**config.mk**
```make
export PLATFORM = asap7
export DESIGN_NAME = hex_debug_display_flat
export DESIGN_NICKNAME = d
export VERILOG_FILES = /design/src/rtl/hex_dbg_if.sv /design/src/rtl/hex_debug_display.sv /design/src/flat_wrapper.sv
export SDC_FILE = /design/constraint.sdc
export NUM_CORES = 1
export LEC_CHECK = 0
export BUFFER_PORTS_ARGS = -buffer_cell BUFx2_ASAP7_75t_R
export CAP_MARGIN = 10
export CORE_MARGIN = 1.2
export CORE_UTILIZATION = 28
export CORNER = BC
export DETAILED_ROUTE_END_ITERATION = 16
export PLACE_DENSITY_LB_ADDON = 0.1
export SLEW_MARGIN = 20
export SYNTH_ARGS = -nofsm -noshare
export SYNTH_HDL_FRONTEND = slang
export SYNTH_SLANG_ARGS = --single-unit
```
**constraint.sdc**
```tcl
# times in ps, capacitances in fF
create_clock -name clk -period 630 [get_ports clk]
set_input_delay 63 -clock clk [delete_from_list [all_inputs] [get_ports clk]]
set_output_delay 63 -clock clk [all_outputs]
set_load 0.5 [all_outputs]
```
**src/rtl/hex_dbg_if.sv**
```systemverilog
`default_nettype none
// ============================================================================
// Module   : hex_dbg_if
// Brief    : Capture bus for hex_debug_display (channel words, strobes, freeze)
// Revision : 1.0 - initial release
// ============================================================================
interface hex_dbg_if #(
    parameter int N_CH   = 4,
    parameter int DATA_W = 32
);
    logic [N_CH*DATA_W-1:0] ch_data;
    logic [N_CH-1:0]        ch_valid;
    logic                   freeze;

    modport master (output ch_data, ch_valid, freeze);
    modport slave  (input  ch_data, ch_valid, freeze);
endinterface
`default_nettype wire

```
**src/rtl/hex_debug_display.sv**
```systemverilog
`default_nettype none
// ============================================================================
// Module   : hex_debug_display
// Brief    : Multi-channel debug word capture shown as hex on 7-segment digits.
//            Optional macro HEX_DBG_LEADING_BLANK_EN enables leading-zero blanking.
// Revision : 1.0 - initial release
// ============================================================================
module hex_debug_display #(
    parameter int N_CH         = 4,
    parameter int DATA_W       = 32,
    parameter int N_DIGITS     = 8,
    parameter int DEBOUNCE_CYC = 500000,
    parameter int BLINK_CYC    = 5000000
) (
    input  logic                                      clk,
    input  logic                                      rst,
    hex_dbg_if.slave                                  cap_bus,
    input  logic                                      key_next,
    output logic [N_DIGITS*7-1:0]                     hex_out,
    output logic [((N_CH > 1) ? $clog2(N_CH) : 1)-1:0] cur_ch,
    output logic                                      upd_led
);
    localparam int c_SEL_W = (N_CH > 1) ? $clog2(N_CH) : 1;
    localparam int c_NIB   = DATA_W / 4;
    localparam int c_DB_W  = (DEBOUNCE_CYC > 2) ? $clog2(DEBOUNCE_CYC) : 1;
    localparam int c_BL_W  = (BLINK_CYC > 2) ? $clog2(BLINK_CYC) : 1;

    function automatic logic [6:0] f_seg(input logic [3:0] nib);
        logic [6:0] seg;
        case (nib)
            4'h0: seg = 7'h40;  4'h1: seg = 7'h79;  4'h2: seg = 7'h24;  4'h3: seg = 7'h30;
            4'h4: seg = 7'h19;  4'h5: seg = 7'h12;  4'h6: seg = 7'h02;  4'h7: seg = 7'h78;
            4'h8: seg = 7'h00;  4'h9: seg = 7'h10;  4'hA: seg = 7'h08;  4'hB: seg = 7'h03;
            4'hC: seg = 7'h46;  4'hD: seg = 7'h21;  4'hE: seg = 7'h06;  default: seg = 7'h0E;
        endcase
        return seg;
    endfunction

    // Display contents for an all-zero selected word.
    function automatic logic [N_DIGITS*7-1:0] f_rst_hex();
        logic [N_DIGITS*7-1:0] v;
        v = '1;
        for (int d = 0; d < N_DIGITS; d++) begin
`ifdef HEX_DBG_LEADING_BLANK_EN
            if (d == 0 && c_NIB > 0) v[d*7 +: 7] = 7'h40;
`else
            if (d < c_NIB) v[d*7 +: 7] = 7'h40;
`endif
        end
        return v;
    endfunction

    localparam logic [N_DIGITS*7-1:0] c_HEX_RST = f_rst_hex();

    logic [DATA_W-1:0]     r_cap [N_CH];
    logic                  r_key_s1, r_key_s2, r_key_db, r_press;
    logic [c_DB_W-1:0]     r_db_cnt;
    logic [c_BL_W-1:0]     r_blink_cnt;
    logic                  w_sel_cap;
    logic [DATA_W-1:0]     w_sel;
    logic [N_DIGITS*7-1:0] w_hex;

    always_ff @(posedge clk or negedge rst) begin
        if (!rst) begin
            for (int k = 0; k < N_CH; k++) r_cap[k] <= '0;
        end else if (!cap_bus.freeze) begin
            for (int k = 0; k < N_CH; k++)
                if (cap_bus.ch_valid[k]) r_cap[k] <= cap_bus.ch_data[k*DATA_W +: DATA_W];
        end
    end

    // The counter only runs while the synced key disagrees with the accepted level.
    always_ff @(posedge clk or negedge rst) begin
        if (!rst) begin
            r_key_s1 <= 1'b1;
            r_key_s2 <= 1'b1;
            r_key_db <= 1'b1;
            r_db_cnt <= '0;
            r_press  <= 1'b0;
        end else begin
            r_key_s1 <= key_next;
            r_key_s2 <= r_key_s1;
            r_press  <= 1'b0;
            if (r_key_s2 == r_key_db) begin
                r_db_cnt <= '0;
            end else if (r_db_cnt == c_DB_W'(DEBOUNCE_CYC - 1)) begin
                r_key_db <= r_key_s2;
                r_db_cnt <= '0;
                r_press  <= ~r_key_s2;
            end else begin
                r_db_cnt <= r_db_cnt + c_DB_W'(1);
            end
        end
    end

    always_ff @(posedge clk or negedge rst) begin
        if (!rst)
            cur_ch <= '0;
        else if (r_press)
            cur_ch <= (cur_ch == c_SEL_W'(N_CH - 1)) ? '0 : cur_ch + c_SEL_W'(1);
    end

    assign w_sel_cap = cap_bus.ch_valid[cur_ch] && !cap_bus.freeze;

    always_ff @(posedge clk or negedge rst) begin
        if (!rst) begin
            r_blink_cnt <= '0;
            upd_led     <= 1'b0;
        end else if (w_sel_cap) begin
            r_blink_cnt <= c_BL_W'(BLINK_CYC - 1);
            upd_led     <= 1'b1;
        end else begin
            upd_led <= (r_blink_cnt != '0);
            if (r_blink_cnt != '0) r_blink_cnt <= r_blink_cnt - c_BL_W'(1);
        end
    end

    assign w_sel = r_cap[cur_ch];

    generate
        for (genvar d = 0; d < N_DIGITS; d++) begin : g_digit
            if (d < c_NIB) begin : g_shown
                logic [3:0] w_nib;
                assign w_nib = w_sel[d*4 +: 4];
`ifdef HEX_DBG_LEADING_BLANK_EN
                if (d == 0) begin : g_lsd
                    assign w_hex[d*7 +: 7] = f_seg(w_nib);
                end else begin : g_upper
                    logic w_hi_zero;
                    assign w_hi_zero = ~|w_sel[DATA_W-1:d*4];
                    assign w_hex[d*7 +: 7] = w_hi_zero ? 7'h7F : f_seg(w_nib);
                end
`else
                assign w_hex[d*7 +: 7] = f_seg(w_nib);
`endif
            end else begin : g_blank
                assign w_hex[d*7 +: 7] = 7'h7F;
            end
        end
    endgenerate

    always_ff @(posedge clk or negedge rst) begin
        if (!rst) hex_out <= c_HEX_RST;
        else      hex_out <= w_hex;
    end
endmodule
`default_nettype wire

```
**src/flat_wrapper.sv**
```systemverilog
// flat-port wrapper written by rule: the top's interface ports become plain ports
module hex_debug_display_flat 
#(
    parameter int N_CH         = 4,
    parameter int DATA_W       = 32,
    parameter int N_DIGITS     = 8,
    parameter int DEBOUNCE_CYC = 500000,
    parameter int BLINK_CYC    = 5000000
)
  (clk, rst, key_next, hex_out, cur_ch, upd_led, cap_bus_ch_data, cap_bus_ch_valid, cap_bus_freeze);
  hex_dbg_if #(.N_CH(N_CH), .DATA_W(DATA_W)) cap_bus_i ();
  input  logic clk;
  input  logic rst;
  input  logic key_next;
  output logic [N_DIGITS*7-1:0] hex_out;
  output logic [((N_CH > 1) ? $clog2(N_CH) : 1)-1:0] cur_ch;
  output logic upd_led;
  input wire logic [$bits(cap_bus_i.ch_data)-1:0] cap_bus_ch_data;
  input wire logic [$bits(cap_bus_i.ch_valid)-1:0] cap_bus_ch_valid;
  input wire logic [$bits(cap_bus_i.freeze)-1:0] cap_bus_freeze;
  assign cap_bus_i.ch_data = cap_bus_ch_data;
  assign cap_bus_i.ch_valid = cap_bus_ch_valid;
  assign cap_bus_i.freeze = cap_bus_freeze;
  hex_debug_display #(.N_CH(N_CH), .DATA_W(DATA_W), .N_DIGITS(N_DIGITS), .DEBOUNCE_CYC(DEBOUNCE_CYC), .BLINK_CYC(BLINK_CYC)) u_core (.clk(clk), .rst(rst), .cap_bus(cap_bus_i), .key_next(key_next), .hex_out(hex_out), .cur_ch(cur_ch), .upd_led(upd_led));
endmodule
```
==> out/metrics.cfg, run 1 <==
[route]
antenna_left=0
drt-total-wl_mm=4.684
vias=13130
drc=0
drtIter0Drc=324
viasPerCell=6.893
drt_pass1_iterations=4
wire_per_inst_microns=2.460

[logic_synthesis]
synth.area.top_cells=DFFASRHQNx1, AO21x1, AND3x1
synth_common_cells=DFFASRHQNx1, AO21x1, INVx1, AND3x1, NAND2x1
synth_most_common_cell=DFFASRHQNx1
yosys.area.top_type=DFFASRHQNx1
synth_top_flop_cell=DFFASRHQNx1
synth_area_per_cell_sq_um=0.1421
ys.warnings.count=1
synth_top_area_share_pct=48.44
synthArstFlopShare_pct=100.0
seq_area_frac_synth_pct=48.44
syn_area_sq_um=182.4
syn-instance-count=1283
synth_cell_types=37
ys_ff_latch=233

[place]
dp.cells=1876
postPlaceCellArea_sq_um=208.7
place_congestion=0.5586
hpwl_mm=3.380
detailedPlace.worstSlack_ps=291.5
port-buffer-count=194

[setup_path]
crit_path_max_fanout=39
critPathKind=primary input to register
cp-end-kind=register
worst-path-stages=5
r2r_slack_ps=355
worstReg2RegEnd=u_core.r_blink_cnt[21]
critical_path_required_ps=679
crit_path_max_incr_delay_ps=103
path_buf_inv=3
crit_slowest_cell=NAND2x1
cp_cell_sequence=BUFx2 > INVx2 > BUFx3 > NAND2x1 > OA21x2
reg2reg_depth=6
critPathTopFamily=simple AND/OR/NAND/NOR gates
cp-start-kind=primary input
critPathArrivalTime_ps=340
r2r_start=u_core.cur_ch[0]

[die]
start_util_pct=28.55
dieArea_sq_um=779.5
core_sq_um=638.6
row_count=93
die_w_microns=27.92
chipHeight_microns=27.92
ios=195

[run_status]
status=finished clean

[timing]
setup_viol=0
hold_viol=0
min_period_ps=291.1
tns_ps=0
rsz0062_at_grt=false
worst_slack_ps=338.9
tightestPinTransition_ps=207.9
skew_ps=6.600
worst_hold_slack_ps=1.956
drv_slew=0
clock.fmax_ghz=3.435
relSlewSlack_pct=35.04
post-route-period-util_pct=46.21

[global_route]
grt_use_m2_pct=18.25
grt_pass1_wl_mm=6.950
grt_pass1_vias=11750
use_m3_pct=13.11
grt_overflow=0
grt_use_total_pct=7.073
grt_max_degree=98
grtUsagem4_pct=1.795
grt.busiest_layer=M2

[power]
p_int_w=0.0009695
ir_drop_v=0.002297
powerDensity_nw_per_um2=6496
cellLeakagePower_nw=103.9
p_sw_w=0.0004308
p_clk_share_pct=34.6
pwr-share-comb_pct=25.3
p_sw_share_pct=30.76
seqPwrFrac_pct=40.1

[final_layout]
diodes=0
layout-drive-gt1-share_pct=27.11
final_area_sq_um=215.6
area_growth_syn_to_layout_pct=18.22
final_cells=1904
nNetsFinal=1798

[clock_network]
cts.sinks=233
clk_latency_ps=67
htree_levels=1
root_buffer=BUFx8
cts_tree=built
cts_setup_buffers=0
ctsHoldBuffers=1
cts_buffers=16
path_clk_slew_ps=14
clk_path_buf_depth=3
post_cts_resize_count=0

[hold_path]
hold_path.class=primary input to asynchronous set/reset pin

[flow_run]
cap_violations=0

## final cells by class
cell class | instances | area, sq um
Tie cell | 233 | 10.19
Inverter | 148 | 6.488
Multi-Input combinational cell | 827 | 81.82
Clock buffer | 22 | 5.963
Sequential cell | 233 | 88.33
Tap cell | 233 | 6.794
Fill cell | 3229 | 423.1
Timing Repair Buffer | 203 | 15.13
Clock inverter | 5 | 0.8602
## stage by stage
step / power [W] / util [%]
3_5_place_dp: 0.0009271 / 32.68
2_1_floorplan: 0.0008336 / -
6_report: 0.001400 / 33.76
3_3_place_gp: 0.0009258 / 32.68
5_1_grt: 0.001453 / 33.76
4_1_cts: 0.001418 / 33.76
## worst reg2reg max path: cells and delay by family, from the launching register on
kind                   cells  stage delay [ps]
AO/OA/AOI/OAI              2               77
buffers and inverters      1               38
flip-flops                 1               45
AND/OR/NAND/NOR            3              100
## how the worst max path moves through the flow
stage | start | slack (ps) | end
global route | cap_bus_freeze | 331 | u_core.r_cap[24]
finish | cap_bus_freeze | 339 | u_core.r_cap[24]
CTS | u_core.cur_ch[1] | 343 | cur_ch[1]
floorplan | u_core.r_db_cnt[0] | 399 | u_core.r_db_cnt[17]
detailed placement | cap_bus_freeze | 292 | u_core.r_cap[24]
global placement | cap_bus_freeze | 294 | u_core.r_cap[24]
## per-layer routing
metal / up-vias / wire, microns
M1: 4907 / -
M2: 7503 / 2085
M3: 567 / 2068
M4: 148 / 330
M5: 0 / 199
M6: 0 / 0
M7: - / 0
## power groups by stage
| stage | clock, W | sequential (W) | combinational, W |
|---|---|---|---|
| final | 0.000485 | 0.000561 | 0.000354 |
| after global routing | 0.000513 | 0.000565 | 0.000376 |
| after CTS | 0.000499 | 0.000562 | 0.000357 |
| after detailed placement | 0 | 0.000571 | 0.000356 |
| after global placement | 0 | 0.000572 | 0.000354 |
| after floorplan | 0 | 0.000565 | 0.000268 |
## cells in the final DEF, fill, tap and decap left out, types with 4 or more instances in the layout
| master | count |
|---|---|
| DFFASRHQNx1 | 233 |
| TIEHIx1 | 233 |
| BUFx2 | 195 |
| AO21x1 | 168 |
| INVx1 | 147 |
| AND3x1 | 116 |
| NAND2x1 | 112 |
| AND4x1 | 75 |
| NOR2x1 | 65 |
| OA211x2 | 58 |
| OA21x2 | 48 |
| OR2x2 | 30 |
| AND2x2 | 28 |
| XNOR2x2 | 18 |
| OR3x1 | 18 |
| AOI21x1 | 14 |
| BUFx16f | 14 |
| OR4x1 | 11 |
| AO211x2 | 10 |
| OAI21x1 | 9 |
| MAJx2 | 8 |
| OA22x2 | 8 |
| XOR2x2 | 6 |
| OR5x1 | 5 |
| AND5x1 | 5 |
| BUFx3 | 5 |
| BUFx8 | 4 |
## cells by family (layout without fill, tap and decap cells)
logic type | after synthesis | after routing | share of synthesized area, %
simple gates | 473 | 473 | 23.70
compound gates | 321 | 321 | 18.36
fa+ha+maj | 8 | 8 | 0.5757
buf+inv | 222 | 378 | 6.700
flops | 233 | 233 | 48.44
xor+xnor | 25 | 25 | 2.207
other cells | 1 | 233 | 0.02399
## registers in the layout, summed over array words and instances, names as in the netlist, 2 cells and up
name,flops
u_core.r_db_cnt,19
u_core.hex_out,56
u_core.cur_ch,2
u_core.r_blink_cnt,23
u_core.r_cap,128
Note: power is estimated with default switching activity, not from simulation.
==> run 2: changes to the inputs <==
==> constraint.sdc (replaced) <==
# times in ps, capacitances in fF
create_clock -name clk -period 300 [get_ports clk]
set_input_delay 30 -clock clk [delete_from_list [all_inputs] [get_ports clk]]
set_output_delay 30 -clock clk [all_outputs]
set_load 0.5 [all_outputs]
==> out/metrics.cfg, run 2 (synthesis results as in run 1) <==
[route]
drtIter0Drc=390  ; +20%
vias=14740  ; +12%
drt-total-wl_mm=4.938  ; +5.4%
drt_pass1_iterations=4  ; unchanged
wl_m3_mm=2.222  ; +7.4%
dr_wl_m4_microns=314  ; -4.8%
wire_per_inst_microns=2.208  ; -10%
viasPerCell=6.593  ; -4.4%
antenna_left=0  ; unchanged
top_layer=M5
wl_m2_mm=2.249  ; +7.9%
drc=0  ; unchanged

[die]
die_w_microns=27.92  ; unchanged
core_sq_um=638.6  ; unchanged
chipHeight_microns=27.92  ; unchanged
start_util_pct=28.55  ; unchanged
ios=195  ; unchanged
row_count=93  ; unchanged
dieArea_sq_um=779.5  ; unchanged

[setup_path]
crit_slowest_cell=OA211x2
crit_path_max_incr_delay_ps=61  ; -42 ps
cp-start-kind=register
reg2reg_depth=5  ; -1
r2r_slack_ps=3  ; -352 ps
cp-end-kind=register
crit_path_max_fanout=93  ; +140%
worstReg2RegEnd=u_core.hex_out[14]
crit_path_start=u_core.cur_ch[0]
r2r_start=u_core.cur_ch[0]
critPathKind=register to register
worstSetupEndpoint=u_core.hex_out[14]
cp_cell_sequence=BUFx24 > OA211x2 > OR2x2 > XNOR2x2 > AO211x2
critical_path_required_ps=349  ; -330 ps
critPathArrivalTime_ps=346  ; +6 ps

[final_layout]
top_register=u_core.r_cap
diodes=0  ; unchanged
top_regs=u_core.r_cap x128, u_core.hex_out x56, u_core.r_blink_cnt x23
nNetsFinal=2129  ; +18%
area_growth_syn_to_layout_pct=31.69
largest_reg_flops=128  ; unchanged
final_cell_mix=BUFx2, DFFASRHQNx1, TIEHIx1, AO21x1, INVx1
layout-drive-gt1-share_pct=39.19  ; +12 points
layout_commonest_cell=BUFx2

[timing]
skew_ps=6.658  ; +0.05726 ps
clock.fmax_ghz=3.367
rsz0062_at_grt=false
min_period_ps=297.0
drv_slew=0  ; unchanged
tightestPinTransition_ps=204.2  ; -3.732 ps
post-route-period-util_pct=99.01
setup_viol=0  ; unchanged
worst_slack_ps=2.977  ; -335.9 ps
tns_ps=0  ; unchanged
relSlewSlack_pct=36.20  ; +1.2 points
hold_viol=0  ; unchanged

[global_route]
grt_pass1_wl_mm=7.416  ; +6.7%
grt_overflow=0  ; unchanged
grt_max_degree=94  ; -4.1%
grt_use_total_pct=7.460  ; +0.39 points
grt_pass1_vias=13380  ; +14%

[clock_network]
clk_path_buf_depth=3  ; unchanged
clk_latency_ps=66  ; about the same
cts_setup_buffers=0  ; unchanged
ctsHoldBuffers=310  ; +309
post_cts_resize_count=0  ; unchanged
htree_levels=1  ; unchanged
cts_buffers=16  ; unchanged
path_clk_slew_ps=14  ; about the same
root_buffer=BUFx8
cts_tree=built
cts.sinks=233  ; unchanged

[place]
hpwl_mm=3.535  ; +4.6%
place_congestion=0.5622  ; +0.64%
detailedPlace.worstSlack_ps=57.10  ; -234.4 ps
port-buffer-count=194  ; unchanged

[power]
ir_drop_v=0.004698  ; +100%
cellLeakagePower_nw=120.4  ; +16%
powerDensity_nw_per_um2=12770  ; +97%

[run_status]
status=finished clean

[flow_run]
cap_violations=0  ; unchanged

[hold_path]
hold_path.class=primary input to register

[run 2: changes by cell type in the layout (fill, tap and decap cells not counted)]
cell	change
BUFx12	-1
BUFx2	+313
BUFx24	+1
BUFx3	+16
BUFx6f	+1
BUFx8	+3
CKINVDCx5p33	-2
INVx3	-1
INVx4	+1
INVx5	+1
[run 2: report_power, final]
group          total [W]  switching [W]  internal (W)  leakage [nW]
registers        0.00118      0.0000821       0.00110          26.5
clock network    0.00103       0.000446      0.000586          6.38
logic           0.000856       0.000402      0.000454          87.5
total            0.00307       0.000929       0.00214           120
[run 2: cell type report]
cell class | count | area (sq um)
Clock buffer | 24 | 6.255
Clock inverter | 4 | 0.3353
Fill cell | 3345 | 398.5
Inverter | 148 | 6.488
Multi-Input combinational cell | 827 | 81.82
Sequential cell | 233 | 88.33
Tap cell | 233 | 6.794
Tie cell | 233 | 10.19
Timing Repair Buffer | 534 | 39.93
[run 2: metrics by stage]
stage	hold slack [ps]	power [W]	util (%)	cells	cell area, sq um
3_3_place_gp	31.17	0.001952	32.99	1894	210.7
5_1_grt	0.1954	0.003180	37.60	2236	240.1
3_5_place_dp	31.13	0.001951	32.99	1894	210.7
2_1_floorplan	4.208	0.001750	-	1515	192.5
6_report	2.368	0.003067	37.60	2236	240.1
4_1_cts	0.01538	0.003096	37.56	2232	239.9
[run 2: worst min-delay path by stage]
stage,from,endpoint,slack (ps),cells after the start
finish,cap_bus_ch_data[19],u_core.r_cap[115],2,4
global route,cap_bus_ch_data[14],u_core.r_cap[110],0.2,4
CTS,cap_bus_ch_data[120],u_core.r_cap[24],0.02,4
detailed placement,key_next,u_core.r_key_s1,31,1
global placement,key_next,u_core.r_key_s1,31,1
floorplan,rst,u_core.hex_out[13],4,0
[run 2: routing by layer]
layer,track usage [%],vias to the layer above
M4,1.443,142
M1,-,5571
M2,19.84,8315
M6,0,0
M5,1.262,0
M3,14.03,715
M7,0,-
[run 2: worst max-delay path, delay by kind of cell (launching register included)]
kind                   cells  cell delay (ps)
buffers and inverters      1               30
AO/OA/AOI/OAI              2               81
AND/OR/NAND/NOR            1               28
XOR/XNOR                   1               24
flip-flops                 1               53
==> run 3: changes to the inputs <==
--- a/config.mk
+++ b/config.mk
@@ -10,8 +10,9 @@
 export CORE_MARGIN = 1.2
 export CORE_UTILIZATION = 28
 export CORNER = BC
+export CTS_CLUSTER_SIZE = 30
 export DETAILED_ROUTE_END_ITERATION = 16
-export PLACE_DENSITY_LB_ADDON = 0.1
+export GPL_TIMING_DRIVEN = 0
 export SLEW_MARGIN = 20
 export SYNTH_ARGS = -nofsm -noshare
 export SYNTH_HDL_FRONTEND = slang
==> out/metrics.cfg, run 3 (synthesis results as in run 1) <==
[final_layout]
top_register=u_core.r_cap
multiInputGateArea_sq_um=81.76  ; about the same
layout_commonest_cell=BUFx2
top_regs=u_core.r_cap x128, u_core.hex_out x56, u_core.r_blink_cnt x23
final_cell_mix=BUFx2, DFFASRHQNx1, TIEHIx1, AO21x1, INVx1
regArea_sq_um=88.33  ; unchanged
layout-drive-gt1-share_pct=39.54  ; +0.35 points
fill_cells=3210  ; -4.0%
area_growth_syn_to_layout_pct=31.82  ; about the same
nNetsFinal=2145  ; +0.75%
diodes=0  ; unchanged
largest_reg_flops=128  ; unchanged

[setup_path]
critPathArrivalTime_ps=307  ; -39 ps
reg2reg_depth=7  ; +2
critPathKind=register to register
worstReg2RegEnd=u_core.hex_out[35]
critical_path_required_ps=348  ; about the same
cp-start-kind=register
crit_path_max_fanout=10  ; -89%
cp-end-kind=register
crit_path_start=u_core.cur_ch[1]
r2r_start=u_core.cur_ch[1]
r2r_slack_ps=41  ; +38 ps
worstSetupEndpoint=u_core.hex_out[35]

[clock_network]
cts.sinks=233  ; unchanged
root_buffer=BUFx8
cts_tree=built
clk_latency_ps=67  ; about the same
post_cts_resize_count=0  ; unchanged
clk_path_buf_depth=3  ; unchanged
cts_setup_buffers=0  ; unchanged
htree_levels=1  ; unchanged
path_clk_slew_ps=16  ; about the same
cts_buffers=15  ; -1

[timing]
drv_slew=0  ; unchanged
post-route-period-util_pct=86.36  ; -13 points
relSlewSlack_pct=47.30  ; +11 points
worst_hold_slack_ps=0.1544  ; -2.213 ps
clock.fmax_ghz=3.860  ; +15%
setup_viol=0  ; unchanged
skew_ps=6.311  ; -0.3468 ps
tightestPinTransition_ps=168.7  ; -35.50 ps
hold_viol=0  ; unchanged
rsz0062_at_grt=false
tns_ps=0  ; unchanged
min_period_ps=259.1  ; -37.94 ps

[global_route]
grt.busiest_layer=M2
grt_pass1_vias=13940  ; +4.1%
grtUsagem4_pct=2.162  ; +0.72 points
grt_max_degree=75  ; -20%
grt_pass1_wl_mm=7.843  ; +5.8%
grt_overflow=0  ; unchanged
grt_use_m2_pct=18.61  ; -1.2 points
grt_use_total_pct=8.041  ; +0.58 points
use_m3_pct=16.75  ; +2.7 points

[route]
vias=15180  ; +3.0%
drt_pass1_iterations=4  ; unchanged
drc=0  ; unchanged
wl_m2_mm=2.004  ; -11%
wl_m3_mm=2.635  ; +19%
antenna_left=0  ; unchanged
wire_per_inst_microns=2.378  ; +7.7%
drtIter0Drc=330  ; -15%
viasPerCell=6.743  ; +2.3%
dr_wl_m4_microns=544  ; +73%
drt-total-wl_mm=5.353  ; +8.4%

[die]
row_count=93  ; unchanged
chipHeight_microns=27.92  ; unchanged
start_util_pct=28.55  ; unchanged
dieArea_sq_um=779.5  ; unchanged
ios=195  ; unchanged
die_w_microns=27.92  ; unchanged
core_sq_um=638.6  ; unchanged

[power]
ir_drop_v=0.005054  ; +7.6%
powerDensity_nw_per_um2=12230  ; -4.3%
cellLeakagePower_nw=121.0  ; +0.49%

[place]
place_congestion=0.5531  ; -1.6%
hpwl_mm=4.012  ; +14%
port-buffer-count=191  ; -1.5%

[hold_path]
min-delay-start=cap_bus_ch_data[30]
hold_path.class=primary input to register

[flow_run]
cap_violations=0  ; unchanged

[run_status]
status=finished clean

[run 3: cell types whose count changed in the layout (fill, tap and decap cells not counted), moves of 2 or more]
cell,delta
BUFx2,+34
BUFx3,-15
BUFx12,-2
BUFx8,-2
INVx3,-2
INVx4,+2
[run 3: through the flow]
step / setup WS [ps] / utilization [%] / power, W / instance area, sq um / cells
5_1_grt: 38.68 / 37.64 / 0.003033 / 240.4 / 2251
3_3_place_gp: -173.5 / 33.39 / 0.001961 / 213.2 / 1939
4_1_cts: 46.25 / 37.50 / 0.002946 / 239.5 / 2239
3_5_place_dp: 50.15 / 33.55 / 0.001965 / 214.3 / 1942
2_1_floorplan: 68.54 / - / 0.001750 / 192.5 / 1515
6_report: 40.92 / 37.64 / 0.002939 / 240.4 / 2251
[run 3: how the worst min path moves through the flow]
stage	end	slack, ps	cells past startpoint
final	u_core.r_cap[126]	0.2	4
after global routing	u_core.r_cap[123]	0.06	4
after CTS	u_core.r_cap[58]	0.05	4
after detailed placement	u_core.r_key_s2	31	1
after global placement	u_core.r_key_s2	31	1
after floorplan	u_core.hex_out[13]	4	0
[run 3: layer usage]
layer  vias to the layer above  part of all wire [%]
M6                           0                     0
M3                         920                    49
M5                           0                   3.2
M1                        5601                     -
M2                        8521                    37
M4                         136                    10
M7                           -                     0
[run 3: layout make-up]
type	instances	area share (%)
Inverter	148	2.693
Clock inverter	4	0.1698
Tie cell	233	4.240
Multi-Input combinational cell	827	34.01
Timing Repair Buffer	477	14.81
Clock buffer	22	2.117
Sequential cell	233	36.74
Tap cell	233	2.826
Buffer	74	2.390
[run 3: what timing repair did]
item / 4_1_cts / 5_1_grt
setup endpoints to repair: 0 / 0
hold buffers: 271 / 12
endpoints found under the hold margin: 194 / 12
[run 3: critical path, stage by stage, from the launching register on]
cell and delay (ps):
DFFASRHQNx1 59, INVx1 24, BUFx2 31, OA211x2 38, OR2x2 17, BUFx2 22
XNOR2x2 24, AO211x2 19
[run 3: where the power goes]
part           internal (W)  switching, W  leakage, nW  total, W
clock network      0.000471      0.000436         5.22  0.000907
logic              0.000447      0.000408         89.3  0.000855
registers           0.00110     0.0000784         26.5   0.00118
